### src/rtl/arm_homing_sequencer_if.sv
// Arm register bus as seen by a bus master (sequencer) and the arbiter/peripheral side.
interface arm_homing_sequencer_if;
    logic        bus_req;
    logic        bus_gnt;
    logic [7:0]  register_addr;
    logic        rw;
    logic        select;
    logic [31:0] wdata;
    logic [31:0] rdata;

    modport master (
        output bus_req, register_addr, rw, select, wdata,
        input  bus_gnt, rdata
    );

    modport slave (
        input  bus_req, register_addr, rw, select, wdata,
        output bus_gnt, rdata
    );
endinterface

### src/rtl/arm_homing_sequencer.sv
// Homing sequencer for one arm axis: seek to the limit switch, halt, back off, report result.
// Each register access is a 5-cycle bus transaction issued once the arbiter grants the bus.
module arm_homing_sequencer #(
    parameter logic [7:0]  AXIS_HADDR     = 8'h00,
    parameter logic        HOME_DIR       = 1'b0,
    parameter logic [2:0]  MICROSTEP      = 3'd0,
    parameter logic [31:0] SEEK_DIV       = 32'd12000,
    parameter logic [31:0] MAX_SEEK_STEPS = 32'd20000,
    parameter logic [31:0] BACKOFF_STEPS  = 32'd200,
    parameter logic [15:0] POLL_CYCLES    = 16'd1200
) (
    input  logic                          clk_12MHz,
    input  logic                          reset,
    input  logic                          start,
    input  logic                          abort,
    arm_homing_sequencer_if.master        bus,
    output logic                          busy,
    output logic                          done,
    output logic [1:0]                    error_code
);

    localparam logic [3:0] StIdle    = 4'd0;
    localparam logic [3:0] StSDiv    = 4'd1;
    localparam logic [3:0] StSSteps  = 4'd2;
    localparam logic [3:0] StSGo     = 4'd3;
    localparam logic [3:0] StSWait   = 4'd4;
    localparam logic [3:0] StSRead   = 4'd5;
    localparam logic [3:0] StSHalt   = 4'd6;
    localparam logic [3:0] StBSteps  = 4'd7;
    localparam logic [3:0] StBGo     = 4'd8;
    localparam logic [3:0] StBWait   = 4'd9;
    localparam logic [3:0] StBRead   = 4'd10;
    localparam logic [3:0] StStop    = 4'd11;
    localparam logic [3:0] StFin     = 4'd12;

    localparam logic [2:0] PhArb     = 3'd0;
    localparam logic [2:0] PhSetup   = 3'd1;
    localparam logic [2:0] PhStb1    = 3'd2;
    localparam logic [2:0] PhStb2    = 3'd3;
    localparam logic [2:0] PhStb3    = 3'd4;
    localparam logic [2:0] PhRel     = 3'd5;

    logic [3:0]  state_q, state_d;
    logic [2:0]  phase_q, phase_d;
    logic [15:0] poll_q, poll_d;
    logic [1:0]  err_q, err_d;
    logic        abort_q, abort_d;
    logic        dir_q, dir_d;
    logic [2:0]  status_q, status_d;

    logic        abort_pend;
    logic        stop_req;
    logic [1:0]  stop_err;
    logic        unused_rdata;

    assign unused_rdata = ^bus.rdata[31:3];

    function automatic logic [31:0] ctrl_word(input logic go, input logic dir);
        return {24'h0, go, 1'b0, dir, 1'b0, 1'b1, MICROSTEP};
    endfunction

    assign busy        = (state_q != StIdle) && (state_q != StFin);
    assign done        = (state_q == StFin);
    assign error_code  = err_q;
    assign bus.bus_req = busy;
    assign bus.select  = (phase_q == PhStb1) || (phase_q == PhStb2) || (phase_q == PhStb3);

    always_comb begin
        bus.register_addr = 8'h00;
        bus.rw            = 1'b0;
        bus.wdata         = 32'h0;
        case (state_q)
            StSDiv: begin
                bus.register_addr = AXIS_HADDR + 8'd2;
                bus.wdata         = SEEK_DIV;
            end
            StSSteps: begin
                bus.register_addr = AXIS_HADDR + 8'd3;
                bus.wdata         = MAX_SEEK_STEPS;
            end
            StBSteps: begin
                bus.register_addr = AXIS_HADDR + 8'd3;
                bus.wdata         = BACKOFF_STEPS;
            end
            StSGo, StBGo: begin
                bus.register_addr = AXIS_HADDR;
                bus.wdata         = ctrl_word(1'b1, dir_q);
            end
            StSHalt, StStop: begin
                bus.register_addr = AXIS_HADDR;
                bus.wdata         = ctrl_word(1'b0, dir_q);
            end
            StSRead, StBRead: begin
                bus.register_addr = AXIS_HADDR + 8'd1;
                bus.rw            = 1'b1;
            end
            default: ;
        endcase
    end

    always_comb begin
        state_d    = state_q;
        phase_d    = phase_q;
        poll_d     = poll_q;
        err_d      = err_q;
        dir_d      = dir_q;
        status_d   = status_q;
        stop_req   = 1'b0;
        stop_err   = 2'd0;
        // A stop already in progress cannot be aborted again.
        abort_pend = (abort_q | abort) && (state_q != StStop);
        abort_d    = abort_q | (abort && busy && (state_q != StStop));

        case (state_q)
            StIdle: begin
                if (start) begin
                    state_d = StSDiv;
                    phase_d = PhArb;
                    err_d   = 2'd0;
                    abort_d = 1'b0;
                    dir_d   = HOME_DIR;
                end
            end
            StSWait, StBWait: begin
                if (abort_pend) begin
                    stop_req = 1'b1;
                    stop_err = 2'd3;
                end else if (poll_q <= 16'd1) begin
                    poll_d  = 16'd0;
                    state_d = (state_q == StSWait) ? StSRead : StBRead;
                end else begin
                    poll_d = poll_q - 16'd1;
                end
            end
            StFin: state_d = StIdle;
            default: begin
                if (phase_q == PhArb) begin
                    if (abort_pend) begin
                        stop_req = 1'b1;
                        stop_err = 2'd3;
                    end else if (bus.bus_gnt) begin
                        phase_d = PhSetup;
                    end
                end else if (phase_q != PhRel) begin
                    phase_d = phase_q + 3'd1;
                    if (phase_q == PhStb3) status_d = bus.rdata[2:0];
                end else begin
                    phase_d = PhArb;
                    if (abort_pend) begin
                        stop_req = 1'b1;
                        stop_err = 2'd3;
                    end else begin
                        // status_q: [0] stepping, [1] fault, [2] limit
                        case (state_q)
                            StSDiv:   state_d = StSSteps;
                            StSSteps: state_d = StSGo;
                            StSGo: begin
                                state_d = StSWait;
                                poll_d  = POLL_CYCLES;
                            end
                            StSRead: begin
                                if (status_q[1]) begin
                                    stop_req = 1'b1;
                                    stop_err = 2'd1;
                                end else if (status_q[2]) begin
                                    state_d = StSHalt;
                                end else if (!status_q[0]) begin
                                    stop_req = 1'b1;
                                    stop_err = 2'd2;
                                end else begin
                                    state_d = StSWait;
                                    poll_d  = POLL_CYCLES;
                                end
                            end
                            StSHalt:  state_d = StBSteps;
                            StBSteps: begin
                                state_d = StBGo;
                                dir_d   = ~HOME_DIR;
                            end
                            StBGo: begin
                                state_d = StBWait;
                                poll_d  = POLL_CYCLES;
                            end
                            StBRead: begin
                                if (status_q[1]) begin
                                    stop_req = 1'b1;
                                    stop_err = 2'd1;
                                end else if (status_q[0]) begin
                                    state_d = StBWait;
                                    poll_d  = POLL_CYCLES;
                                end else if (status_q[2]) begin
                                    stop_req = 1'b1;
                                    stop_err = 2'd2;
                                end else begin
                                    state_d = StFin;
                                end
                            end
                            StStop:   state_d = StFin;
                            default:  state_d = StIdle;
                        endcase
                    end
                end
            end
        endcase

        if (stop_req) begin
            state_d = StStop;
            phase_d = PhArb;
            err_d   = stop_err;
            abort_d = 1'b0;
        end
    end

    always_ff @(posedge clk_12MHz) begin
        if (reset) begin
            state_q  <= StIdle;
            phase_q  <= PhArb;
            poll_q   <= 16'd0;
            err_q    <= 2'd0;
            abort_q  <= 1'b0;
            dir_q    <= 1'b0;
            status_q <= 3'd0;
        end else begin
            state_q  <= state_d;
            phase_q  <= phase_d;
            poll_q   <= poll_d;
            err_q    <= err_d;
            abort_q  <= abort_d;
            dir_q    <= dir_d;
            status_q <= status_d;
        end
    end

endmodule

### src/flat_wrapper.sv
// flat-port wrapper written by rule: the top's interface ports become plain ports
module arm_homing_sequencer_flat 
#(
    parameter logic [7:0]  AXIS_HADDR     = 8'h00,
    parameter logic        HOME_DIR       = 1'b0,
    parameter logic [2:0]  MICROSTEP      = 3'd0,
    parameter logic [31:0] SEEK_DIV       = 32'd12000,
    parameter logic [31:0] MAX_SEEK_STEPS = 32'd20000,
    parameter logic [31:0] BACKOFF_STEPS  = 32'd200,
    parameter logic [15:0] POLL_CYCLES    = 16'd1200
)
  (clk_12MHz, reset, start, abort, busy, done, error_code, bus_bus_req, bus_register_addr, bus_rw, bus_select, bus_wdata, bus_bus_gnt, bus_rdata);
  arm_homing_sequencer_if bus_i ();
  input  logic clk_12MHz;
  input  logic reset;
  input  logic start;
  input  logic abort;
  output logic busy;
  output logic done;
  output logic [1:0] error_code;
  output wire logic [$bits(bus_i.bus_req)-1:0] bus_bus_req;
  output wire logic [$bits(bus_i.register_addr)-1:0] bus_register_addr;
  output wire logic [$bits(bus_i.rw)-1:0] bus_rw;
  output wire logic [$bits(bus_i.select)-1:0] bus_select;
  output wire logic [$bits(bus_i.wdata)-1:0] bus_wdata;
  input wire logic [$bits(bus_i.bus_gnt)-1:0] bus_bus_gnt;
  input wire logic [$bits(bus_i.rdata)-1:0] bus_rdata;
  assign bus_bus_req = bus_i.bus_req;
  assign bus_register_addr = bus_i.register_addr;
  assign bus_rw = bus_i.rw;
  assign bus_select = bus_i.select;
  assign bus_wdata = bus_i.wdata;
  assign bus_i.bus_gnt = bus_bus_gnt;
  assign bus_i.rdata = bus_rdata;
  arm_homing_sequencer #(.AXIS_HADDR(AXIS_HADDR), .HOME_DIR(HOME_DIR), .MICROSTEP(MICROSTEP), .SEEK_DIV(SEEK_DIV), .MAX_SEEK_STEPS(MAX_SEEK_STEPS), .BACKOFF_STEPS(BACKOFF_STEPS), .POLL_CYCLES(POLL_CYCLES)) u_core (.clk_12MHz(clk_12MHz), .reset(reset), .start(start), .abort(abort), .bus(bus_i), .busy(busy), .done(done), .error_code(error_code));
endmodule
### config.mk
export PLATFORM = asap7
export DESIGN_NAME = arm_homing_sequencer_flat
export DESIGN_NICKNAME = d
export VERILOG_FILES = /design/src/rtl/arm_homing_sequencer_if.sv /design/src/rtl/arm_homing_sequencer.sv /design/src/flat_wrapper.sv
export SDC_FILE = /design/constraint.sdc
export NUM_CORES = 1
export LEC_CHECK = 0
export BUFFER_PORTS_ARGS = -buffer_cell BUFx2_ASAP7_75t_R
export CAP_MARGIN = 20
export CORE_MARGIN = 2.5
export CORE_UTILIZATION = 40
export CORNER = TC
export DETAILED_ROUTE_END_ITERATION = 16
export PLACE_DENSITY_LB_ADDON = 0.12
export REMOVE_ABC_BUFFERS = 1
export SLEW_MARGIN = 20
export SYNTH_ARGS = -nofsm -noshare
export SYNTH_HDL_FRONTEND = slang
export SYNTH_SLANG_ARGS = --single-unit
export TNS_END_PERCENT = 1
### constraint.sdc
# times in ps, capacitances in fF
create_clock -name clk_12MHz -period 370 [get_ports clk_12MHz]
set_input_delay 37 -clock clk_12MHz [delete_from_list [all_inputs] [get_ports clk_12MHz]]
set_output_delay 37 -clock clk_12MHz [all_outputs]
set_load 1 [all_outputs]
==> Word-level counts from Yosys, hierarchy flattened <==
Cells that the tools add are included.
{ "word_totals": {"register_bits": 30, "output_inout_bits": 47, "input_bits": 37, "wordCells": 166} }
{ "classes": {"eq_ne": 48, "bitwise": 7, "mux": 71, "n_lt_le_gt_ge": 1, "add_sub_neg": 2, "n_reduce_logical": 29} }
{ "op_table": {"columns": ["operator", "n"], "rows": [
  ["$mux W16", 9],
  ["$pmux W15 S5", 1],
  ["$mux W4", 14],
  ["$pmux W16 S3", 1],
  ["$pmux W4 S9", 1],
  ["$pmux W16 S2", 1],
  ["$mux W2", 13],
  ["$ne A3 B3 Y1 const B", 8],
  ["$eq A4 B4 Y1 const B", 5],
  ["$ne A4 B4 Y1 const B", 5],
  ["$reduce_and A10 Y1", 2],
  ["$mux W1", 18],
  ["$ne A6 B6 Y1 const B", 3],
  ["$eq A4 B3 Y1 const B", 4],
  ["$le A16 B1 Y1 const B", 1],
  ["$sub A16 B1 Y16 const B", 1],
  ["$mux W3", 5],
  ["$ne A2 B2 Y1 const B", 7],
  ["$reduce_or A2 Y1", 7],
  ["$pmux W4 S3", 1],
  ["$ne A5 B4 Y1 const B", 2],
  ["$ne A5 B5 Y1 const B", 2],
  ["$eq A4 B2 Y1 const B", 2],
  ["$pmux W2 S2", 2],
  ["other kinds (27)", 43]
]} }

==> Logic depth before layout (Yosys ltp) <==
Gate-level depths: netlist of run 1.
{ "depth": {"depth_word": 10, "mapped_depth": 10, "depth_no_buf": 7} }

==> Worst setup path after synthesis of run 1 <==
OpenSTA, ideal clock, no wires.
{ "synth_path": {"path_type": "register -> register", "from": "register u_core.state_q[1]", "to": "register u_core.poll_q[13]", "path_slack_ps": 53.4, "setup_time_ps": 20.3, "arrival_time_ps": 296.3, "stages_incl_launch_ff": 9, "required_time_ps": 349.7, "cell_sequence": "DFFHQNx1 BUFx4f OR4x2 OA211x2 NAND3x2 NOR2x2 BUFx6f OAI21x1 AO32x2"} }
{ "synth_between": {"elab_chain_len": 7, "word_cells_on_any_way": 27, "cone_classes": "eq/ne (13); mux (5); bitwise (2); reduce/logical (7)"} }
{ "synth_lines": {"columns": ["element", "line", "rtl"], "rows": [
  ["start: declaration", "arm_homing_sequencer.sv:43", "logic [3:0] state_q, state_d;"],
  ["start signal: assignment", "arm_homing_sequencer.sv:216", "state_q <= StIdle;"],
  ["start signal: assignment", "arm_homing_sequencer.sv:224", "state_q <= state_d;"],
  ["$eq A4 B2 Y1 or $eq A4 B4 Y1 (tied branches)", "arm_homing_sequencer.sv:154", "case (state_q)"],
  ["$reduce_or A2 Y1 (no line)", null, null],
  ["$pmux W16 S3", "arm_homing_sequencer.sv:154", null],
  ["$mux W16", "arm_homing_sequencer.sv:149", "if (abort_pend) begin"],
  ["$mux W16", "arm_homing_sequencer.sv:144", "end else if (phase_q != PhRel) begin"],
  ["$mux W16", "arm_homing_sequencer.sv:137", "if (phase_q == PhArb) begin"],
  ["$pmux W16 S2", "arm_homing_sequencer.sv:114", "case (state_q)"],
  ["end signal: assignment", "arm_homing_sequencer.sv:226", "poll_q <= poll_d;"],
  ["end: declaration", "arm_homing_sequencer.sv:45", "logic [15:0] poll_q, poll_d;"]
]} }
Parallel ways exist; a longest one is shown, timed or not. The select of a mux whose other input is x is not followed.
A chain may end at the register's enable or synchronous reset.

==> Worst setup path in the final report of run 1 <==
{ "layout_path": {"from": "register u_core.state_q[1]", "to": "register u_core.poll_q[3]"} }
The elaborated chain is that of the path after synthesis.

==> results of run 1 <==
==> per-layer routing <==
layer / share of wire / vias to the layer above
M2: 0.43 / 1465
M7: 0 / -
M4: 0.088 / 35
M6: 0 / 0
M3: 0.44 / 128
M5: 0.036 / 0
M1: - / 1077
==> timing repair <==
item,CTS,global route
resized for setup,0,1
endpoints found under the hold margin,0,0
endpoints found under the setup margin,0,1
==> through the flow <==
stage          hold WS (ps)  instance area [µm²]  setup WS [ps]  std cells  total power (W)
3_3_place_gp           52.5                 37.5           7.89        394         0.000442
3_5_place_dp           52.9                 37.5           11.3        394         0.000442
2_1_floorplan          31.7                 33.0          -18.6        294         0.000366
6_report               14.4                 38.3           19.9        402         0.000502
5_1_grt                8.95                 38.3           12.4        402         0.000524
4_1_cts                13.0                 38.3           8.91        402         0.000505
==> how the worst min path moves through the flow <==
stage,slack (ps),endpoint,startpoint
4_1_cts,13,u_core.status_q[0],bus_rdata[0]
6_report,14,u_core.status_q[0],bus_rdata[0]
3_3_place_gp,52,u_core.poll_q[15],u_core.poll_q[15]
2_1_floorplan,32,u_core.error_code[0],reset
5_1_grt,9,u_core.status_q[0],bus_rdata[0]
3_5_place_dp,53,u_core.poll_q[15],u_core.poll_q[15]
==> placed cells by master (no fill, tap or decap), types with 10 or more instances in the layout <==
cell and count:
AOI21x1 12, OA21x2 14, AND2x2 16, DFFHQNx1 29, NAND2x1 21, BUFx2 31, OR2x2 11, INVx1 26
OR3x1 12, OAI21x1 10, AND3x1 16, TIELOx1 29, OA211x2 14, AO21x1 35
==> flip-flops by register name, indices dropped and copies added, names as in the netlist <==
name / count
u_core.dir_q: 1
u_core.phase_q: 3
u_core.abort_q: 1
u_core.state_q: 4
u_core.status_q: 3
u_core.error_code: 2
u_core.poll_q: 16
==> cell type report <==
cell class	instances	area, µm²
clock buffers	8	0.758
fillers	478	47.5
inverters	28	1.27
multi-input cells	207	21.7
flip-flops and latches	30	8.76
well taps	68	1.98
tie cells	29	1.27
repair buffers	32	2.49
==> where the power goes <==
group          leakage [nW]  total (W)  switching [W]  internal, W
clock network         0.853  0.0000657      0.0000332    0.0000325
registers              6.66   0.000128      0.0000119     0.000117
logic                  27.3   0.000308       0.000168     0.000140
==> kinds of logic after synthesis <==
| family | count (synthesis) |
|---|---|
| DFF | 30 |
| xor gates and xnor gates | 1 |
| AOI/OAI and AO/OA | 107 |
| and+or+nand+nor | 99 |
| other | 1 |
| buffers and inverters | 72 |
==> worst max-delay path: stages, from the launching register on <==
cell	delay (ps)
DFFHQNx2	82
INVx2	30
OR5x1	50
OA211x2	48
NAND3x2	24
NOR2x2	30
OA211x2	50
AOI211x1	15
==> impl_metrics.env, run 1 <==
export IMPL_status="finished clean"
export IMPL_synth_comb_area_leader="compound AO/OA/AOI/OAI gates"
export IMPL_slew_limit_headroom=0.720
export IMPL_core_area_um2=85.8
export IMPL_use_m4=0.0212
export IMPL_clock_skew_ps=5.23
export IMPL_antennaDiodeCount=0
export IMPL_rsz0062_at_grt="no"
export IMPL_grt_busiest_layer="M2"
export IMPL_dieHeight_um=14.4
export IMPL_cts_tree="done"
export IMPL_cp_max_fo=12
export IMPL_place_gp_congestion=0.554
export IMPL_use_m3=0.0841
export IMPL_endpoint_kind="flop"
export IMPL_finalSetupTns_ps=0
export IMPL_synth_top_cell_area_share=0.248
export IMPL_rows=34
export IMPL_routedWlPerCell_um=2.02
export IMPL_seq_area_frac_synth=0.248
export IMPL_utilization=0.446
export IMPL_path_class="reg2reg"
export IMPL_synth_xor_area_share=0.00454
export IMPL_io_buffer_count=25
export IMPL_netlist_top_cells_area="DFFHQNx1 25%, AO21x1 8.7%, BUFx2 7.6%"
export IMPL_grt_pass1_wl_mm=1.28
export IMPL_synth_fa_ha_area_frac=0
export IMPL_endpoint="u_core.poll_q[3]"
export IMPL_die_w_um=14.4
export IMPL_htreeDepth=2
export IMPL_grt_max_degree=23
export IMPL_critPathLaunch="u_core.state_q[1]"
export IMPL_gr_usage_all_layers=0.0465
export IMPL_syn_cell_area_um2=35.3
export IMPL_period_share=0.946
export IMPL_ctsHoldBuffers=0
export IMPL_synth_compound_area_frac=0.340
export IMPL_power_static_leakage_nw=34.8
export IMPL_worst_pin_slew_ps=89.5
export IMPL_drt_initial_drc_count=74
export IMPL_final_layout_size_suffix_gt1_frac=0.332
export IMPL_route_detailed_drc=0
export IMPL_vias_per_cell=6.73
export IMPL_cts_max_path_buffers=2
export IMPL_clockRootBuffer="BUFx2"
export IMPL_clkSinkCount=30
export IMPL_numCtsBuffers=5
export IMPL_yosys_most_used_dff="DFFHQNx1"
export IMPL_m2_length_um=351
export IMPL_fmax_mhz=2860
export IMPL_final_max_slew_viol_count=0
export IMPL_dieArea_um2=207
export IMPL_yosys_register_bits=30
export IMPL_grt_overflow=0
export IMPL_hold_path_depth=2
export IMPL_synth_top_cells_by_count="37 x BUFx2, 35 x AO21x1, 30 x DFFHQNx1, 26 x INVx1, 21 x NAND2x1"
export IMPL_grt_pass1_vias=2428
export IMPL_powerDensity_nw_per_um2=13100
export IMPL_ir_drop_uv=2780
export IMPL_synth_area_leader_cell="DFFHQNx1"
export IMPL_final_antenna_net_count=0
export IMPL_final_hold_violation_count=0
export IMPL_regToRegSetupSlack_ps=20
export IMPL_ys_types=38
export IMPL_final_nets=370
export IMPL_period_needed_ps=350
export IMPL_synthCells=310
export IMPL_synth_area_per_cell_um2=0.114
export IMPL_globalRoutem2Util=0.108
export IMPL_clk_pin_slew_ps=29
export IMPL_via_count=2705
export IMPL_yosysMostFrequentCell="BUFx2"
export IMPL_synth_simple_gate_area_frac=0.271
export IMPL_insertion_delay_ps=51
export IMPL_m4WireLength_um=71
export IMPL_drv_cap=0
export IMPL_hold_class="in2reg"
export IMPL_regToRegStartpoint="u_core.state_q[1]"
export IMPL_initial_utilization=0.412
export IMPL_cts_setup_buffers=0
export IMPL_detail_route_first_pass_iterations=3
export IMPL_worstSetupStartpointType="flop"
export IMPL_yosys_warnings=1
export IMPL_dp_hpwl_um=650
export IMPL_required_ps=406
export IMPL_io_pins=84
export IMPL_wl_m3_um=359
export IMPL_rr_endpoint="u_core.poll_q[3]"
export IMPL_async_flop_share=0
export IMPL_area_growth_pct=8.38
export IMPL_arrival_ps=386
export IMPL_detail_route_wirelength_um=811
export IMPL_setup_violations_final=0
export IMPL_rr_worst_depth=7
(Power assumes the default switching activity.)
==> run 2, diff against run 1 <==
--- a/config.mk
+++ b/config.mk
@@ -7,8 +7,11 @@
 export LEC_CHECK = 0
 export BUFFER_PORTS_ARGS = -buffer_cell BUFx2_ASAP7_75t_R
 export CAP_MARGIN = 20
+export CELL_PAD_IN_SITES_DETAIL_PLACEMENT = 2
+export CELL_PAD_IN_SITES_GLOBAL_PLACEMENT = 2
+export CORE_ASPECT_RATIO = 0.6
 export CORE_MARGIN = 2.5
-export CORE_UTILIZATION = 40
+export CORE_UTILIZATION = 32
 export CORNER = TC
 export DETAILED_ROUTE_END_ITERATION = 16
 export PLACE_DENSITY_LB_ADDON = 0.12
==> run 2 against run 1 <==
Effect of this change:
- fmax decreased by 1.6%
- cell count is 0.75% lower
- non-clock buffer count up 8
- flip-flop and latch count unchanged
- sequential power about the same
- register-to-register slack worse by 6 ps
- clock skew is 2.1 ps lower
- critical path type unchanged
- largest power group unchanged
==> impl_metrics.env, run 2 (synthesis results as in run 1) <==
export IMPL_status="finished clean"
export IMPL_final_max_slew_viol_count=0
export IMPL_clockRootBuffer="BUFx4"
export IMPL_numCtsBuffers=5
export IMPL_cp_common_cell="OA211x2"
export IMPL_cts_tree="done"
export IMPL_cp_slowest_cell="DFFHQNx2"
export IMPL_reg_top3="u_core.poll_q: 16 flops, u_core.state_q: 4 flops"
export IMPL_path_class="reg2reg"
export IMPL_rr_worst_depth=7
export IMPL_core_area_um2=106
export IMPL_rr_endpoint="u_core.poll_q[3]"
export IMPL_route_detailed_drc=0
export IMPL_clock_skew_ps=3.14
export IMPL_final_common_cell="AO21x1"
export IMPL_regToRegSetupSlack_ps=14
export IMPL_netSwitchingPower_w=0.000226
export IMPL_via_count=2802
export IMPL_intPower_w=0.000301
export IMPL_endpoint="u_core.poll_q[3]"
export IMPL_io_pins=84
export IMPL_multiInputGateArea_um2=21.7
export IMPL_largest_register="u_core.poll_q"
export IMPL_crit_family="compound AO/OA/AOI/OAI gates"
export IMPL_endpoint_kind="flop"
export IMPL_grt_overflow=0
export IMPL_routedWlPerCell_um=2.55
export IMPL_place_gp_congestion=0.546
export IMPL_hold_class="in2reg"
export IMPL_path_cells="BUFx3, OR5x1, OA211x2, NAND3x2, NOR2x2, OA211x2, AOI211x1"
export IMPL_final_hold_violation_count=0
export IMPL_ctsHoldBuffers=0
export IMPL_powerDensity_nw_per_um2=13600
export IMPL_setup_slack_ps=14.1
export IMPL_cp_max_fo=12
export IMPL_required_ps=412
export IMPL_clkSinkCount=30
export IMPL_final_antenna_net_count=0
export IMPL_worst_path_buf_inv=1
export IMPL_regArea_um2=8.78
export IMPL_gr_usage_all_layers=0.0498
export IMPL_sequentialPowerShare=0.247
export IMPL_detail_route_first_pass_iterations=3
export IMPL_max_stage_delay_ps=85
export IMPL_fmax_mhz=2810
export IMPL_dp_worst_setup_slack_ps=6.08
export IMPL_final_cell_mix="35 x AO21x1, 29 x TIELOx1, 28 x DFFHQNx1"
export IMPL_rows=29
export IMPL_nFillCells=667
export IMPL_period_share=0.962
export IMPL_clkPwrFrac=0.126
export IMPL_cts_max_path_buffers=2
export IMPL_grt_pass1_vias=2672
export IMPL_worstSetupStartpointType="flop"
export IMPL_drv_cap=0
export IMPL_io_buffer_count=25
export IMPL_critPathLaunch="u_core.state_q[0]"
export IMPL_die_w_um=18.6
export IMPL_detail_route_wirelength_mm=1.02
export IMPL_htreeDepth=2
export IMPL_dp_hpwl_um=828
export IMPL_worst_pin_slew_ps=85.7
export IMPL_swShare=0.428
export IMPL_initial_utilization=0.334
export IMPL_rsz0062_at_grt="no"
export IMPL_grt_pass1_wl_mm=1.52
export IMPL_drt_initial_drc_count=45
export IMPL_p_comb_frac=0.627
export IMPL_crit_cells=7
export IMPL_vias_per_cell=7.02
export IMPL_area_growth_pct=9.58
export IMPL_slew_limit_headroom=0.732
export IMPL_period_needed_ps=356
export IMPL_arrival_ps=398
export IMPL_regToRegStartpoint="u_core.state_q[0]"
export IMPL_final_layout_size_suffix_gt1_frac=0.349
export IMPL_dieHeight_um=13.1
export IMPL_grt_max_degree=23
export IMPL_final_nets=378
export IMPL_antennaDiodeCount=0
export IMPL_utilization=0.366
export IMPL_setup_violations_final=0
export IMPL_ir_drop_uv=2520
export IMPL_power_static_leakage_nw=36.0
export IMPL_dieArea_um2=244
export IMPL_insertion_delay_ps=56
export IMPL_largest_reg_flops=16
export IMPL_clk_pin_slew_ps=21
## run 2: through the flow
| stage | total power [W] | setup TNS [ps] | instances | hold WS [ps] | cell area [µm²] |
|---|---|---|---|---|---|
| 3_3_place_gp | 0.000459 | 0 | 390 | 53.4 | 37.7 |
| 5_1_grt | 0.000551 | 0 | 399 | 9.71 | 38.7 |
| 3_5_place_dp | 0.000461 | 0 | 390 | 54.4 | 37.7 |
| 2_1_floorplan | 0.000366 | -22.3 | 294 | 31.7 | 33.0 |
| 6_report | 0.000527 | 0 | 399 | 12.7 | 38.7 |
| 4_1_cts | 0.000526 | 0 | 397 | 11.1 | 38.4 |
## run 2: timing repair
action,in CTS,in global routing
hold endpoints to repair,0,0
setup endpoints to repair,0,1
setup buffers,0,2
gates resized for setup,0,2
## run 2: worst min path at each step
stage	slack, ps	cells past startpoint	end	from
floorplan	32	1	u_core.error_code[0]	reset
global placement	53	1	u_core.poll_q[15]	u_core.poll_q[15]
CTS	11	2	u_core.status_q[2]	bus_rdata[2]
finish	13	2	u_core.status_q[1]	bus_rdata[1]
global route	10	2	u_core.status_q[1]	bus_rdata[1]
detailed placement	54	1	u_core.poll_q[15]	u_core.poll_q[15]
## run 2: final cells by class
| class | count | area share |
|---|---|---|
| clock inverter | 1 | 0.00188 |
| tap | 58 | 0.0437 |
| tie | 29 | 0.0328 |
| timing repair buffer | 40 | 0.0840 |
| sequential | 30 | 0.227 |
| multi-input combinational | 207 | 0.562 |
| clock buffer | 6 | 0.0162 |
| inverter | 28 | 0.0328 |
## run 2: layer usage
metal / vias up / GRT usage / part of all wire / wire length [µm]
M4: 36 / 0.0320 / 0.11 / 114
M5: 0 / 0.0112 / 0.026 / 27
M7: - / 0 / 0 / 0
M2: 1552 / 0.129 / 0.50 / 505
M3: 122 / 0.0735 / 0.36 / 371
M1: 1092 / - / - / -
M6: 0 / 0 / 0 / 0
## run 2: power by group through the flow
stage                     clock [W]  combinational, W  sequential [W]
final                     0.0000665          0.000330        0.000130
after global placement            0          0.000323        0.000135
after CTS                 0.0000679          0.000326        0.000131
after detailed placement          0          0.000325        0.000136
after floorplan                   0          0.000222        0.000143
after global routing      0.0000710          0.000349        0.000131
==> run 3, diff against run 2 <==
--- a/config.mk
+++ b/config.mk
@@ -10,9 +10,10 @@
 export CELL_PAD_IN_SITES_DETAIL_PLACEMENT = 2
 export CELL_PAD_IN_SITES_GLOBAL_PLACEMENT = 2
 export CORE_ASPECT_RATIO = 0.6
-export CORE_MARGIN = 2.5
+export CORE_MARGIN = 3
 export CORE_UTILIZATION = 32
 export CORNER = TC
+export CTS_BUF_LIST = BUFx8_ASAP7_75t_R
 export DETAILED_ROUTE_END_ITERATION = 16
 export PLACE_DENSITY_LB_ADDON = 0.12
 export REMOVE_ABC_BUFFERS = 1
==> run 3 against run 2 <==
Effect of this change:
- cell area grew 1.7%
- clock skew shrank 0.79 ps
- count of clock-buffer cells in the layout unchanged
- combinational power shrank 2%
- fmax rose by 2.1%
- highest routed layer unchanged
- via count down 0.11%
- global-route usage down 0.44 points
==> impl_metrics.env, run 3 (synthesis results as in run 1) <==
export IMPL_numCtsBuffers=5
export IMPL_core_area_um2=106
export IMPL_dieArea_um2=277
export IMPL_insertion_delay_ps=48
export IMPL_routedWlPerCell_um=2.59
export IMPL_vias_per_cell=6.96
export IMPL_max_stage_delay_ps=83
export IMPL_dp_hpwl_um=854
export IMPL_final_common_cell="AO21x1"
export IMPL_dp_cells=390
export IMPL_final_antenna_net_count=0
export IMPL_clock_skew_ps=2.35
export IMPL_cts_max_path_buffers=2
export IMPL_detail_route_wirelength_mm=1.04
export IMPL_worst_pin_slew_ps=83.3
export IMPL_gr_usage_all_layers=0.0453
export IMPL_io_buffer_count=25
export IMPL_die_w_um=19.6
export IMPL_reg_top3="u_core.poll_q: 16 flops, u_core.state_q: 4 flops"
export IMPL_clockRootBuffer="BUFx8"
export IMPL_ir_drop_uv=2700
export IMPL_final_nets=380
export IMPL_clkSinkCount=30
export IMPL_cp_slowest_cell="DFFHQNx2"
export IMPL_initial_utilization=0.334
export IMPL_required_ps=411
export IMPL_hold_class="in2reg"
export IMPL_power_static_leakage_nw=37.4
export IMPL_drt_initial_drc_count=86
export IMPL_status="finished clean"
export IMPL_period_share=0.942
export IMPL_fmax_mhz=2870
export IMPL_drv_cap=0
export IMPL_cts_tree="done"
export IMPL_grt_overflow=0
export IMPL_cp_common_cell="OR4x1"
export IMPL_htreeDepth=2
export IMPL_powerDensity_nw_per_um2=14000
export IMPL_worstSetupStartpointType="flop"
export IMPL_timing_hold_ws_ps=21.3
export IMPL_cp_max_fo=8
export IMPL_final_hold_violation_count=0
export IMPL_largest_reg_flops=16
export IMPL_critPathLaunch="u_core.state_q[0]"
export IMPL_finalSetupTns_ps=0
export IMPL_worst_path_buf_inv=1
export IMPL_place_gp_congestion=0.539
export IMPL_grt_pass1_wl_mm=1.56
export IMPL_largest_register="u_core.poll_q"
export IMPL_setup_violations_final=0
export IMPL_period_needed_ps=349
export IMPL_path_cells="BUFx3, OR4x1, OA21x2, OR4x1, NAND2x1, OR3x1, AOI21x1"
export IMPL_area_growth_pct=11.5
export IMPL_antennaDiodeCount=0
export IMPL_final_layout_size_suffix_gt1_frac=0.355
export IMPL_slew_limit_headroom=0.740
export IMPL_route_detailed_drc=0
export IMPL_final_area_um2=39.4
export IMPL_stdcell_count=402
export IMPL_rsz0062_at_grt="no"
export IMPL_crit_family="simple AND/OR/NAND/NOR gates"
export IMPL_placed_cell_area_um2=37.7
export IMPL_regToRegStartpoint="u_core.state_q[0]"
export IMPL_rows=29
export IMPL_grt_max_degree=23
export IMPL_path_class="reg2reg"
export IMPL_detail_route_first_pass_iterations=4
export IMPL_grt_pass1_vias=2622
export IMPL_total_power_w=0.000553
export IMPL_via_count=2799
export IMPL_clk_pin_slew_ps=15
export IMPL_final_cell_mix="35 x AO21x1, 29 x TIELOx1, 28 x DFFHQNx1"
export IMPL_final_max_slew_viol_count=0
export IMPL_hold_start="bus_rdata[0]"
export IMPL_arrival_ps=390
export IMPL_io_pins=84
export IMPL_endpoint_kind="flop"
export IMPL_dieHeight_um=14.1
run 3: power by group:
| group | leakage [nW] | switching (W) | internal, W |
|---|---|---|---|
| clock | 1.59 | 0.0000399 | 0.0000569 |
| combinational | 29.1 | 0.000173 | 0.000150 |
| sequential | 6.71 | 0.0000148 | 0.000118 |
| total | 37.4 | 0.000228 | 0.000325 |
run 3: cell type report:
class | instances | area (µm²)
clock buffers | 6 | 1.05
inverters | 28 | 1.27
flip-flops and latches | 30 | 8.78
repair buffers | 42 | 3.43
clock inverters | 2 | 0.146
multi-input cells | 207 | 21.7
well taps | 58 | 1.69
fillers | 690 | 66.3
tie cells | 29 | 1.27
run 3: repair_timing:
action | in CTS | in global routing
setup buffers | 0 | 4
setup endpoints to repair | 0 | 1
hold buffers | 0 | 0
gates resized for setup | 0 | 2
run 3: path summary, 6_finish.rpt:
path / end / slack [ps] / depth (start not counted)
setup / recovery: u_core.phase_q[2] / 21 / 7
hold / removal: u_core.status_q[0] / 21 / 2
setup reg to reg: u_core.phase_q[2] / 21 / 7
hold reg to reg: u_core.poll_q[15] / 53 / 1
run 3: metal layers:
layer | GRT usage | part of all wire | vias up | wire length (µm)
M1 | - | - | 1098 | -
M2 | 0.113 | 0.49 | 1534 | 508
M3 | 0.0671 | 0.36 | 137 | 379
M4 | 0.0323 | 0.12 | 30 | 125
M5 | 0.0106 | 0.027 | 0 | 28
M6 | 0 | 0 | 0 | 0
M7 | 0 | 0 | - | 0
run 3: stage by stage:
stage,setup WS [ps],util
floorplan,-18.6,-
global placement,6.23,0.357
detailed placement,6.91,0.357
CTS,4.33,0.368
global route,10.2,0.372
finish,21.4,0.372
